**config.mk**
```make
export PLATFORM = asap7
export DESIGN_NAME = particle_renderer
export DESIGN_NICKNAME = d
export VERILOG_FILES = /design/src/rtl/particle_renderer.sv
export SDC_FILE = /design/constraint.sdc
export NUM_CORES = 1
export LEC_CHECK = 0
export BUFFER_PORTS_ARGS = -buffer_cell BUFx2_ASAP7_75t_R
export CAP_MARGIN = 10
export CORE_MARGIN = 1.5
export CORE_UTILIZATION = 55
export CORNER = TC
export CTS_CLUSTER_SIZE = 30
export DETAILED_ROUTE_END_ITERATION = 8
export GPL_ROUTABILITY_DRIVEN = 0
export PLACE_DENSITY = 0.85
export SLEW_MARGIN = 40
export SYNTH_ARGS = -nofsm -noshare
export SYNTH_HDL_FRONTEND = slang
export SYNTH_SLANG_ARGS = --single-unit
export TNS_END_PERCENT = 5
```
**constraint.sdc**
```tcl
# times in ps, capacitances in fF
create_clock -name clk -period 690 [get_ports clk]
set_input_delay 207 -clock clk [delete_from_list [all_inputs] [get_ports clk]]
set_output_delay 207 -clock clk [all_outputs]
set_load 0.5 [all_outputs]
```
**src/rtl/particle_renderer.sv**
```systemverilog
// Snapshots four particle positions per frame, rasterises them into a 16x16
// one-bit framebuffer and row-scans the result onto an LED matrix.
module particle_renderer #(
   parameter int ROW_CYCLES = 1000,
   parameter bit FLIP_Y     = 1'b1
) (
   input  logic               clk,
   input  logic               reset,
   input  logic signed [31:0] x0,
   input  logic signed [31:0] y0,
   input  logic signed [31:0] x1,
   input  logic signed [31:0] y1,
   input  logic signed [31:0] x2,
   input  logic signed [31:0] y2,
   input  logic signed [31:0] x3,
   input  logic signed [31:0] y3,
   input  logic               freeze,
   output logic [15:0]        row_sel,
   output logic [15:0]        col_data,
   output logic               frame_done,
   output logic               busy_draw
);

   localparam int HW = $clog2(ROW_CYCLES);
   localparam logic [HW-1:0] HOLD_LAST = HW'(ROW_CYCLES - 1);

   typedef enum logic [1:0] {ST_CLEAR, ST_PLOT, ST_SCAN} state_t;

   state_t             state_q, state_d;
   logic [4:0]         cnt_q, cnt_d;
   logic [HW-1:0]      hold_q, hold_d;
   logic [3:0][31:0]   snap_x_q, snap_x_d, snap_y_q, snap_y_d;
   logic [3:0][31:0]   in_x, in_y;
   logic [15:0][15:0]  fb_q, fb_d;
   logic [15:0]        row_sel_q, row_sel_d, col_data_q, col_data_d;
   logic               frame_done_q, frame_done_d, busy_draw_q, busy_draw_d;
   logic signed [31:0] px, py;
   logic [3:0]         plot_row;

   assign in_x = {x3, x2, x1, x0};
   assign in_y = {y3, y2, y1, y0};

   // State register
   always_ff @(posedge clk) begin
      if (!reset) begin
         state_q      <= ST_CLEAR;
         cnt_q        <= '0;
         hold_q       <= '0;
         snap_x_q     <= '0;
         snap_y_q     <= '0;
         row_sel_q    <= '0;
         col_data_q   <= '0;
         frame_done_q <= 1'b0;
         busy_draw_q  <= 1'b1;
      end else begin
         state_q      <= state_d;
         cnt_q        <= cnt_d;
         hold_q       <= hold_d;
         snap_x_q     <= snap_x_d;
         snap_y_q     <= snap_y_d;
         row_sel_q    <= row_sel_d;
         col_data_q   <= col_data_d;
         frame_done_q <= frame_done_d;
         busy_draw_q  <= busy_draw_d;
      end
   end

   // Framebuffer needs no reset: CLEAR rewrites every row before SCAN.
   always_ff @(posedge clk) begin
      fb_q <= fb_d;
   end

   // Next-state logic
   always_comb begin
      state_d = state_q;
      cnt_d   = cnt_q;
      hold_d  = hold_q;
      case (state_q)
         ST_CLEAR: begin
            cnt_d = cnt_q + 5'd1;
            if (cnt_q == 5'd15) begin
               state_d = ST_PLOT;
               cnt_d   = '0;
            end
         end
         ST_PLOT: begin
            cnt_d = cnt_q + 5'd1;
            if (cnt_q == 5'd3) begin
               state_d = ST_SCAN;
               cnt_d   = '0;
               hold_d  = '0;
            end
         end
         ST_SCAN: begin
            if (hold_q == HOLD_LAST) begin
               hold_d = '0;
               if (cnt_q == 5'd15) begin
                  state_d = ST_CLEAR;
                  cnt_d   = '0;
               end else begin
                  cnt_d = cnt_q + 5'd1;
               end
            end else begin
               hold_d = hold_q + HW'(1);
            end
         end
         default: begin
            state_d = ST_CLEAR;
            cnt_d   = '0;
            hold_d  = '0;
         end
      endcase
   end

   // Snapshot and framebuffer update
   always_comb begin
      snap_x_d = snap_x_q;
      snap_y_d = snap_y_q;
      fb_d     = fb_q;
      px       = $signed(snap_x_q[cnt_q[1:0]]);
      py       = $signed(snap_y_q[cnt_q[1:0]]);
      plot_row = FLIP_Y ? (4'd15 - py[3:0]) : py[3:0];
      if (state_q == ST_CLEAR) begin
         fb_d[cnt_q[3:0]] = '0;
         if (cnt_q == 5'd0 && !freeze) begin
            snap_x_d = in_x;
            snap_y_d = in_y;
         end
      end else if (state_q == ST_PLOT) begin
         if (px >= 0 && px <= 32'sd15 && py >= 0 && py <= 32'sd15)
            fb_d[plot_row][px[3:0]] = 1'b1;
      end
   end

   // Outputs are decoded from the next state (and next framebuffer, so the
   // last PLOT write is visible to row 0) and then registered.
   always_comb begin
      row_sel_d    = '0;
      col_data_d   = '0;
      busy_draw_d  = 1'b1;
      frame_done_d = 1'b0;
      if (state_d == ST_SCAN) begin
         row_sel_d    = 16'd1 << cnt_d[3:0];
         col_data_d   = fb_d[cnt_d[3:0]];
         busy_draw_d  = 1'b0;
         frame_done_d = (cnt_d == 5'd15) && (hold_d == HOLD_LAST);
      end
   end

   assign row_sel    = row_sel_q;
   assign col_data   = col_data_q;
   assign frame_done = frame_done_q;
   assign busy_draw  = busy_draw_q;

endmodule

```
==> reports/metrics.csv, run 1 <==
stage,metric,value,unit
floorplanning,die_h,29.0,um
sta,final_hold_viol_count,0,
status,status,"finished, final reports clean",
clock_tree,cts_sinks,563,
yosys,ys_ff_latch,563,
grt,grt_pass1_vias,24400,
route,drt-m2-wl,3010,um
route,routed_wl,9330,um
yosys,synth.distinct_cells,43,
sta,skew,13.6,ps
floorplanning,rows,95,
worst_setup_path,arrival,682,ps
yosys,async_reset_ff_frac,0,
yosys,ys.flop_type,DFFHQNx1,
yosys,syn_area,372,um^2
grt,grt_pass1_wl,13700,um
floorplanning,die-area,841,um^2
route,drc,0,
sta,fin_crit,595,ps
sta,fin_crit_sh,0.862,
clock_tree,cts_root_buffer,BUFx8,
finish,area_growth,7.54,%
sta,drv_slew,0,
run,max_cap_violations,0,
route,m4_length,1430,um
hold_path,min_path_type,register to register,
sta,slew_headroom,0.306,
worst_setup_path,worstPathMaxFanout,24,
finish,layout-drive-gt1-share,0.340,
floorplanning,fp.coreArea,666,um^2
grt,gr-total-overflow,0,
yosys,yosys_warnings,1,
sta,final.setup.tns,0,ps
clock_tree,h-tree-depth,1,
floorplanning,start_util,0.558,
worst_setup_path,cp-end-kind,register,
floorplanning,die_w,29.0,um
clock_tree,clock_latency,104,ps
place,place_ws,116,ps
route,vias_per_cell,8.94,
clock_tree,cts_resized,0,
grt,grt_usage,0.127,
clock_tree,cts_setup_buffers,0,
sta,worst_pin_slew,222,ps
sta,worst_slack,95.3,ps
route,final_antenna_net_count,0,
clock_tree,cts_hold_buf,0,
route,first_iter_violations,797,
finish,nets,3055,
power,leakagePower,353,nW
yosys,postSynthNetCount,2950,
worst_setup_path,crit_type,register to register,
place,hpwl,6610,um
clock_tree,clk_path_buf_depth,3,
route,drtPass1Iterations,4,
yosys,seq_area_frac_synth,0.442,
power,p_per_area,5600,mW/mm^2
clock_tree,clk_pin_slew_worst_paths,18,ps
route,wl_m3,4420,um
floorplanning,pin_count,293,
clock_tree,cts_buffers,29,
finish,n_antenna_cell,0,
route,drt-wirelength-per-cell,3.05,um
sta,grt_setup_unrepaired,no,
power,vdd_drop_max,3.08,mV
route,vias,27300,
place,portBuffers,292,
clock_tree,cts_tree,done,
sta,fmax,1680,MHz
worst_setup_path,cp-start-kind,register,
yosys,postSynthAreaPerCell,0.138,um^2
worst_setup_path,worstPathRequired,777,ps
sta,setup_viol,0,
finish,final_util,0.600,
grt,grt_max_degree,207,
yosys,synth_cells,2691,
==> kinds of logic after synthesis <==
| logic type | Yosys count | share of synthesized area |
|---|---|---|
| compound gates | 862 | 0.273 |
| xor+xnor | 3 | 0.00129 |
| buf+inv | 402 | 0.0732 |
| flops | 563 | 0.442 |
| simple gates | 861 | 0.211 |
==> cells in the mapped netlist, types with 2 or more instances <==
| library cell | count | area [um^2] |
|---|---|---|
| AND5x2 | 2 | 0.583 |
| OA22x2 | 12 | 1.75 |
| AOI21x1 | 4 | 0.467 |
| AND3x2 | 3 | 0.306 |
| OA211x2 | 277 | 32.3 |
| AND3x1 | 65 | 5.69 |
| OR2x2 | 19 | 1.66 |
| AND5x1 | 26 | 3.03 |
| AO22x2 | 39 | 5.69 |
| AOI22x1 | 3 | 0.437 |
| BUFx12f | 3 | 0.787 |
| XNOR2x2 | 3 | 0.481 |
| BUFx3 | 29 | 2.54 |
| AO21x1 | 266 | 23.3 |
| AO211x2 | 19 | 4.43 |
| OR5x1 | 2 | 0.233 |
| BUFx4f | 3 | 0.350 |
| AO31x2 | 8 | 1.87 |
| AND4x1 | 107 | 10.9 |
| OAI21x1 | 11 | 1.28 |
| AOI211x1 | 9 | 1.57 |
| OA21x2 | 32 | 3.27 |
| AO32x1 | 60 | 7.00 |
| OR3x1 | 17 | 1.49 |
| DFFHQNx1 | 563 | 164 |
| BUFx2 | 223 | 16.3 |
| AO32x2 | 3 | 0.394 |
| NAND2x1 | 272 | 23.8 |
| OR4x1 | 8 | 0.816 |
| OA31x2 | 5 | 1.09 |
| AOI221x1 | 6 | 1.22 |
| NOR2x1 | 204 | 17.8 |
| AND2x2 | 134 | 11.7 |
| INVx1 | 133 | 5.82 |
| BUFx6f | 9 | 1.31 |
| AO221x1 | 92 | 13.4 |
| AO22x1 | 14 | 1.84 |
==> routing by layer <==
layer / share of wire / track usage
M7: 0.0018 / 0.00220
M2: 0.32 / 0.281
M3: 0.47 / 0.252
M6: 0.0019 / 0.00117
M4: 0.15 / 0.0500
M5: 0.046 / 0.0380
==> layout by cell type (no fill, tap or decap), drive strengths merged <==
cell type / Yosys / layout
AOI221: 6 / 6
AOI211: 9 / 9
NOR2: 204 / 204
OA31: 5 / 5
AO211: 19 / 19
AND3: 68 / 68
OA22: 12 / 12
AO22: 53 / 53
CKINVDC: 0 / 1
DFFHQN: 563 / 563
XNOR2: 3 / 3
OAI21: 11 / 11
OA21: 32 / 32
AO221: 92 / 92
AND2: 134 / 134
OR3: 17 / 17
AO21: 267 / 267
AND5: 28 / 28
OR5: 2 / 2
OR4: 8 / 8
AO33: 1 / 1
AOI21: 4 / 4
INV: 135 / 139
AOI22: 3 / 3
OR2: 20 / 20
NAND2: 273 / 273
BUF: 267 / 388
OA211: 277 / 277
AND4: 107 / 107
AO31: 8 / 8
AO32: 63 / 63
==> state kept, by name, indices dropped and copies added, names as in the netlist <==
signal / flops
busy_draw: 1
state_q: 2
cnt_q: 5
snap_y_q: 128
col_data: 16
fb_q: 256
row_sel: 16
snap_x_q: 128
hold_q: 10
frame_done: 1
==> per-stage QoR <==
stage	hold slack, ps	cell area [um^2]	total power (W)	std cells
3_3_place_gp	62.3	382	0.00151	2986
4_1_cts	62.6	397	0.00222	3046
6_report	62.5	400	0.00224	3055
5_1_grt	64.3	400	0.00227	3055
2_1_floorplan	62.3	372	0.00146	2691
3_5_place_dp	62.5	383	0.00152	2994
==> layout make-up <==
class / instances / area [um^2]
flip-flops and latches: 563 / 164
repair buffers: 341 / 28.6
multi-input cells: 1726 / 180
clock buffers: 47 / 12.9
fillers: 3002 / 266
clock inverters: 5 / 0.729
well taps: 238 / 6.94
inverters: 135 / 5.98
==> worst max-delay path, cell delays in order (launching register included) <==
cell      delay, ps
DFFHQNx1        112
INVx3            66
NAND2x1          46
AO21x1           28
OA211x2          28
AND3x2           62
BUFx3            52
AND4x1           79
AO21x1           33
AO221x1          32
AO32x1           26
==> final timing paths <==
check | startpoint | endpoint | slack (ps) | cells after the start
worst max-delay path | cnt_q[0]$_SDFF_PN0_ | col_data[13]$_SDFF_PN0_ | 95 | 10
worst min-delay path | fb_q[164]$_DFF_P_ | fb_q[164]$_DFF_P_ | 63 | 2
worst min register to register | fb_q[164]$_DFF_P_ | fb_q[164]$_DFF_P_ | 63 | 2
worst max register to register | cnt_q[0]$_SDFF_PN0_ | col_data[13]$_SDFF_PN0_ | 95 | 10
==> power by group <==
group	internal [W]	switching [W]	total (W)
sequential	0.00108	0.0000462	0.00112
clock	0.000400	0.000337	0.000737
combinational	0.000190	0.000186	0.000376
total	0.00167	0.000569	0.00224
No activity file was read; power rests on OpenSTA's default activity.
==> inputs of run 2 (changes only) <==
--- a/config.mk
+++ b/config.mk
@@ -5,15 +5,15 @@
 export SDC_FILE = /design/constraint.sdc
 export NUM_CORES = 1
 export LEC_CHECK = 0
-export BUFFER_PORTS_ARGS = -buffer_cell BUFx2_ASAP7_75t_R
 export CAP_MARGIN = 10
 export CORE_MARGIN = 1.5
 export CORE_UTILIZATION = 55
 export CORNER = TC
 export CTS_CLUSTER_SIZE = 30
 export DETAILED_ROUTE_END_ITERATION = 8
+export DONT_BUFFER_PORTS = 1
 export GPL_ROUTABILITY_DRIVEN = 0
-export PLACE_DENSITY = 0.85
+export PLACE_DENSITY = 0.81
 export SLEW_MARGIN = 40
 export SYNTH_ARGS = -nofsm -noshare
 export SYNTH_HDL_FRONTEND = slang
==> reports/metrics.csv, run 2 (synthesis gave the netlist of run 1 again) <==
stage,metric,value,unit,change
clock_tree,cts_setup_buffers,0,,unchanged
floorplanning,pin_count,293,,unchanged
clock_tree,cts_hold_buf,0,,unchanged
worst_setup_path,crit_type,register to register,,
hold_path,min_path_type,register to register,,
clock_tree,h-tree-depth,1,,unchanged
grt,grt_max_degree,267,,+29%
sta,final_hold_viol_count,0,,unchanged
finish,final_cell_mix,"DFFHQNx1, OA211x2, NAND2x1",,
finish,layout-drive-gt1-share,0.265,,-0.0750
route,routed_wl,9290,um,-0.45%
sta,fin_crit_sh,0.805,,-0.0572
clock_tree,cts_buffers,29,,unchanged
sta,drv_slew,0,,unchanged
place,hpwl,6560,um,-0.66%
route,vias_per_cell,9.46,,+5.8%
clock_tree,clk_pin_slew_worst_paths,26,ps,+8 ps
power,leakagePower,331,nW,-6.2%
floorplanning,die_h,29.0,um,unchanged
worst_setup_path,worstPathRequired,782,ps,+5 ps
grt,gr-total-overflow,0,,unchanged
floorplanning,rows,95,,unchanged
sta,fin_crit,555,ps,-39.5 ps
sta,worst_pin_slew,260,ps,+37.7 ps
finish,nets,2768,,-9.4%
clock_tree,cts_tree,done,,
clock_tree,clock_latency,108,ps,+3 ps
floorplanning,die-area,841,um^2,unchanged
route,first_iter_violations,957,,+20%
floorplanning,die_w,29.0,um,unchanged
finish,largest_register_ffs,256,,unchanged
place,place_inst,2711,,-9.5%
grt,grt_pass1_vias,23000,,-6.0%
sta,final.setup.tns,0,ps,unchanged
route,drt-wirelength-per-cell,3.36,um,+9.8%
grt,grt_pass1_wl,13600,um,-1.2%
finish,fin_cells,2769,,-9.4%
route,final_antenna_net_count,0,,unchanged
clock_tree,clk_path_buf_depth,3,,unchanged
sta,setup_viol,0,,unchanged
status,status,"finished, final reports clean",,
finish,n_antenna_cell,0,,unchanged
worst_setup_path,cp-start-kind,register,,
route,drc,0,,unchanged
worst_setup_path,cp-end-kind,register,,
finish,area_growth,1.65,%,
clock_tree,cts_resized,0,,unchanged
floorplanning,start_util,0.558,,unchanged
power,vdd_drop_max,2.91,mV,-5.5%
sta,skew,13.9,ps,+0.277 ps
place,portBuffers,0,,-100%
clock_tree,cts_sinks,563,,unchanged
worst_setup_path,worstPathMaxFanout,26,,+8.3%
worst_setup_path,arrival,647,ps,-35 ps
sta,grt_setup_unrepaired,no,,
floorplanning,fp.coreArea,666,um^2,unchanged
power,p_per_area,5750,mW/mm^2,+2.7%
finish,top_register,fb_q,,
clock_tree,cts_root_buffer,BUFx8,,
run,max_cap_violations,0,,unchanged
sta,slew_headroom,0.188,,-0.118
grt,grt_usage,0.127,,-0.000129
finish,final_common_cell,DFFHQNx1,,
sta,fmax,1800,MHz,+7.1%
route,drtPass1Iterations,4,,unchanged
route,vias,26200,,-4.1%
finish,fillers,3065,,+2.1%
finish,top_regs,"fb_q: 256 flops, snap_x_q: 128 flops, snap_y_q: 128 flops",,
-- run 2: cell count changes in the layout (fill, tap and decap cells not counted), moves of 2 or more --
cell     previous run  this run
BUFx6f             11        18
BUFx16f            26        28
BUFx10              9         6
BUFx2             291         4
BUFx4f             13         7
BUFx12              2         0
INVx3               3         6
INVx5               0         4
BUFx24              9         6
INVx6               2         0
-- run 2: final timing paths --
kind                                           from                     end  slack, ps  cells past startpoint
worst max register to register  cnt_q[0]$_SDFF_PN0_  col_data[8]$_SDFF_PN0_        135                     11
worst max-delay path            cnt_q[0]$_SDFF_PN0_  col_data[8]$_SDFF_PN0_        135                     11
worst min register to register     fb_q[86]$_DFF_P_        fb_q[86]$_DFF_P_         63                      2
worst min-delay path               fb_q[86]$_DFF_P_        fb_q[86]$_DFF_P_         63                      2
-- run 2: cell type report --
type | instances | area [um^2] | share of cell area
Inverter | 135 | 5.98 | 0.0158
Clock buffer | 42 | 11.5 | 0.0305
Sequential cell | 563 | 164 | 0.434
Timing Repair Buffer | 54 | 7.67 | 0.0203
Multi-Input combinational cell | 1726 | 180 | 0.477
Tap cell | 238 | 6.94 | 0.0184
Clock inverter | 11 | 1.24 | 0.00328
-- run 2: through the flow --
stage	worst slack (ps)	util	power [W]	hold WS (ps)	area (um^2)
finish	135	0.567	0.00217	62.8	378
global route	127	0.567	0.00221	64.1	378
CTS	146	0.566	0.00216	63.0	377
detailed placement	149	0.547	0.00150	62.8	364
global placement	154	0.541	0.00149	62.5	361
floorplan	270	-	0.00146	62.3	372
-- run 2: critical path, cell delays in order (launching register included) --
cell      delay, ps
DFFHQNx1         63
BUFx3            50
OR2x6            42
OA22x2           24
AND5x1           43
AND5x2           45
AND3x1           78
BUFx3            64
AO32x1           40
AO221x1          31
OA21x2           21
AO22x2           22
-- run 2: layer usage --
layer  global-route usage  wire length [um]  up-vias
M6               0.000293                12        0
M1                      -                 -     9305
M5                 0.0438               530       13
M7                      0                 0        -
M2                  0.277              2940    14000
M4                 0.0599              1570      342
M3                  0.245              4240     2552
-- run 2: report_power, final --
group,switching (W),internal [W]
Sequential,0.0000451,0.00108
Combinational,0.000179,0.000170
Clock,0.000340,0.000361
Total,0.000564,0.00161
==> inputs of run 3 (changes only) <==
--- a/config.mk
+++ b/config.mk
@@ -5,6 +5,7 @@
 export SDC_FILE = /design/constraint.sdc
 export NUM_CORES = 1
 export LEC_CHECK = 0
+export ABC_AREA = 1
 export CAP_MARGIN = 10
 export CORE_MARGIN = 1.5
 export CORE_UTILIZATION = 55
==> constraint.sdc (replaced) <==
# times in ps, capacitances in fF
create_clock -name clk -period 520 [get_ports clk]
set_input_delay 156 -clock clk [delete_from_list [all_inputs] [get_ports clk]]
set_output_delay 156 -clock clk [all_outputs]
set_load 0.5 [all_outputs]
==> reports/metrics.csv, run 3 <==
stage,metric,value,unit,change
yosys,synth.distinct_cells,36,,-16%
route,m4_length,1310,um,-16%
floorplanning,die_w,32.0,um,+10%
power,p_clk_frac,0.271,,-0.052
finish,final_util,0.571,,+0.00321
finish,n_antenna_cell,0,,unchanged
sta,setup_viol,7,,+7
grt,grt_max_degree,267,,unchanged
place,hpwl,7260,um,+11%
floorplanning,pin_count,293,,unchanged
worst_setup_path,cp-start-kind,register,,
clock_tree,clk_path_buf_depth,3,,unchanged
power,combPwrFrac,0.314,,+0.153
yosys,ys_top_cells_by_area,"DFFHQNx1, NOR2x1, NAND2x1",,
status,status,"finished, violations left",,
floorplanning,start_util,0.553,,-0.00527
floorplanning,die-area,0.00103,mm^2,+22%
route,vias,29600,,+13%
worst_setup_path,r2r_cells,17,,+6
status,violations,negative setup slack,,
sta,worst_pin_slew,315,ps,+55.1 ps
power,leakagePower,417,nW,+26%
floorplanning,die_h,32.0,um,+10%
route,drt-wirelength-per-cell,2.59,um,-23%
route,drt-m2-wl,3580,um,+22%
clock_tree,cts_buffers,31,,+6.9%
worst_setup_path,slowest_stage,DFFHQNx2,,
yosys,yosys_warnings,1,,unchanged
worst_setup_path,critical_path.max_stage_delay,78,ps,about the same
yosys,seq_area_frac_synth,0.354,,-0.0870
clock_tree,cts_root_buffer,BUFx8,,
floorplanning,fp.coreArea,838,um^2,+26%
route,final_antenna_net_count,0,,unchanged
power,switching_share,0.352,,+0.0926
clock_tree,cts_tree,done,,
power,p_int,0.00244,W,+51%
yosys,postSynthNetCount,4003,,+36%
sta,skew,14.0,ps,+0.0947 ps
sta,slew_headroom,0.0161,,-0.172
sta,fin_crit_sh,1.04,,+0.239
clock_tree,h-tree-depth,1,,unchanged
worst_setup_path,arrival,636,ps,-11 ps
run,max_cap_violations,0,,unchanged
finish,layout-drive-gt1-share,0.177,,-0.0879
clock_tree,cts_sinks,563,,unchanged
worst_setup_path,cp-end-kind,register,,
clock_tree,clk_pin_slew_worst_paths,20,ps,-7 ps
sta,hold_ws,64.5,ps,+1.67 ps
finish,largest_register_ffs,256,,unchanged
yosys,async_reset_ff_frac,0,,unchanged
floorplanning,rows,107,,+13%
finish,area_growth,3.20,%,
finish,final_area,478,um^2,+26%
yosys,post-synth-top-count-cell,NOR2x1,,
sta,drv_slew,0,,unchanged
yosys,synth.top_cell.area_share,0.354,,-0.0870
grt,grt_pass1_vias,26600,,+16%
route,first_iter_violations,814,,-15%
power,power_frac_seq,0.414,,-0.103
worst_setup_path,path_cells,BUFx6f > NOR2x2 > BUFx3 > BUFx3 > OAI21x1 > AND2x2 > NAND2x1 > NOR2x1 > BUFx6f > BUFx24 > BUFx24 > NAND3x1 > AOI21x1 > NOR2x1 > AOI21x1 > NAND2x1 > NAND2x1,,
sta,worst_slack,-22.8,ps,-158 ps
yosys,yosys-top-cells-count,"NOR2x1, DFFHQNx1, NAND2x1",,
worst_setup_path,worstPathRequired,613,ps,-168 ps
yosys,postSynthAreaPerCell,0.124,um^2,-10%
yosys,yosysTopAreaCell,DFFHQNx1,,
finish,top_register,fb_q,,
route,drc,0,,unchanged
place,place_ws,21.5,ps,-127 ps
hold_path,min_path_cells,2,,unchanged
power,p_per_area,7870,mW/mm^2,+37%
grt,gr-total-overflow,0,,unchanged
place,dpl_cell_area,462,um^2,+27%
route,drtPass1Iterations,4,,unchanged
route,vias_per_cell,7.52,,-21%
finish,nets,3898,,+41%
yosys,synth_cells,3744,,+39%
power,p_switching,0.00132,W,+130%
route,wl_m3,4880,um,+15%
sta,final_hold_viol_count,0,,unchanged
grt,grt_usage,0.116,,-0.0116
place,portBuffers,0,,unchanged
yosys,ys_ff_latch,563,,unchanged
hold_path,min_path_type,register to register,,
finish,final_cell_mix,"NOR2x1, DFFHQNx1, NAND2x1",,
yosys,ys.flop_type,DFFHQNx1,,
finish,final_common_cell,NOR2x1,,
worst_setup_path,worstPathMaxFanout,57,,+120%
worst_setup_path,path_common_cell,NAND2x1,,
yosys,syn_area,463,um^2,+25%
grt,grt_pass1_wl,15100,um,+11%
power,vdd_drop_max,4.57,mV,+57%
clock_tree,cts_hold_buf,0,,unchanged
clock_tree,clock_latency,107,ps,about the same
worst_setup_path,crit_type,register to register,,
sta,fmax,1840,MHz,+2.3%
sta,fin_crit,543,ps,-12.4 ps
sta,final.setup.tns,-106,ps,-106 ps
finish,top_regs,"fb_q: 256 flops, snap_x_q: 128 flops, snap_y_q: 128 flops",,
route,routed_wl,10200,um,+9.5%
[run 3: changes by cell type after synthesis, sizes merged, moves of 58 or more]
cell,change
NOR2,+498
NAND2,+270
AOI21,+263
OA211,-248
NAND3,+210
AND2,+154
INV,+142
AND4,-104
OAI21,+103
OR2,+96
AO221,-92
AO32,-58
[run 3: routing by layer]
layer,track usage,vias up,part of all wire
M6,0.000659,5,0.0012
M7,0.00103,-,0.0012
M4,0.0435,280,0.13
M3,0.234,1802,0.48
M5,0.0267,9,0.037
M1,-,11600,-
M2,0.257,15800,0.35
[run 3: timing repair]
action | CTS | global route
hold endpoints to repair | 0 | 0
setup endpoints to repair | 0 | 12
resized for setup | 0 | 5
setup buffers | 0 | 1
[run 3: critical path, delay by kind of cell, from the launching register on]
kind | cells | cell delay (ps)
AOI/OAI and AO/OA | 3 | 46
buffers and inverters | 6 | 171
DFF | 1 | 78
and+or+nand+nor | 8 | 179
[run 3: final cells by class]
type                            count  area [um^2]
Sequential cell                   563          164
Clock buffer                       43         12.7
Timing Repair Buffer               97         11.6
Inverter                          277         12.4
Clock inverter                     14         1.60
Multi-Input combinational cell   2669          268
Tap cell                          268         7.81
Fill cell                        4270          360
[run 3: cells by family after synthesis]
family | Yosys count | synth area share
AND/OR/NAND/NOR | 1962 | 0.413
XOR/XNOR | 1 | 0.000346
flip-flops | 563 | 0.354
buffers and inverters | 512 | 0.0685
AO/OA/AOI/OAI | 706 | 0.163
[run 3: final timing paths]
path	start	endpoint	slack [ps]
worst min-delay path	fb_q[55]$_DFF_P_	fb_q[55]$_DFF_P_	64
worst max-delay path	cnt_q[1]$_SDFF_PN0_	col_data[14]$_SDFF_PN0_	-23
worst max register to register	cnt_q[1]$_SDFF_PN0_	col_data[14]$_SDFF_PN0_	-23
worst min register to register	fb_q[55]$_DFF_P_	fb_q[55]$_DFF_P_	64
[run 3: power by group through the flow]
stage          logic [W]  clock network (W)  registers, W
2_1_floorplan    0.00105                  0       0.00160
3_3_place_gp     0.00115                  0       0.00161
3_5_place_dp     0.00116                  0       0.00161
4_1_cts          0.00116            0.00102       0.00156
5_1_grt          0.00123            0.00106       0.00156
6_report         0.00118            0.00102       0.00156
[run 3: per-stage QoR]
stage	std cells	total power [W]
2_1_floorplan	3744	0.00265
3_3_place_gp	3868	0.00276
3_5_place_dp	3868	0.00277
4_1_cts	3925	0.00375
5_1_grt	3931	0.00384
6_report	3931	0.00376
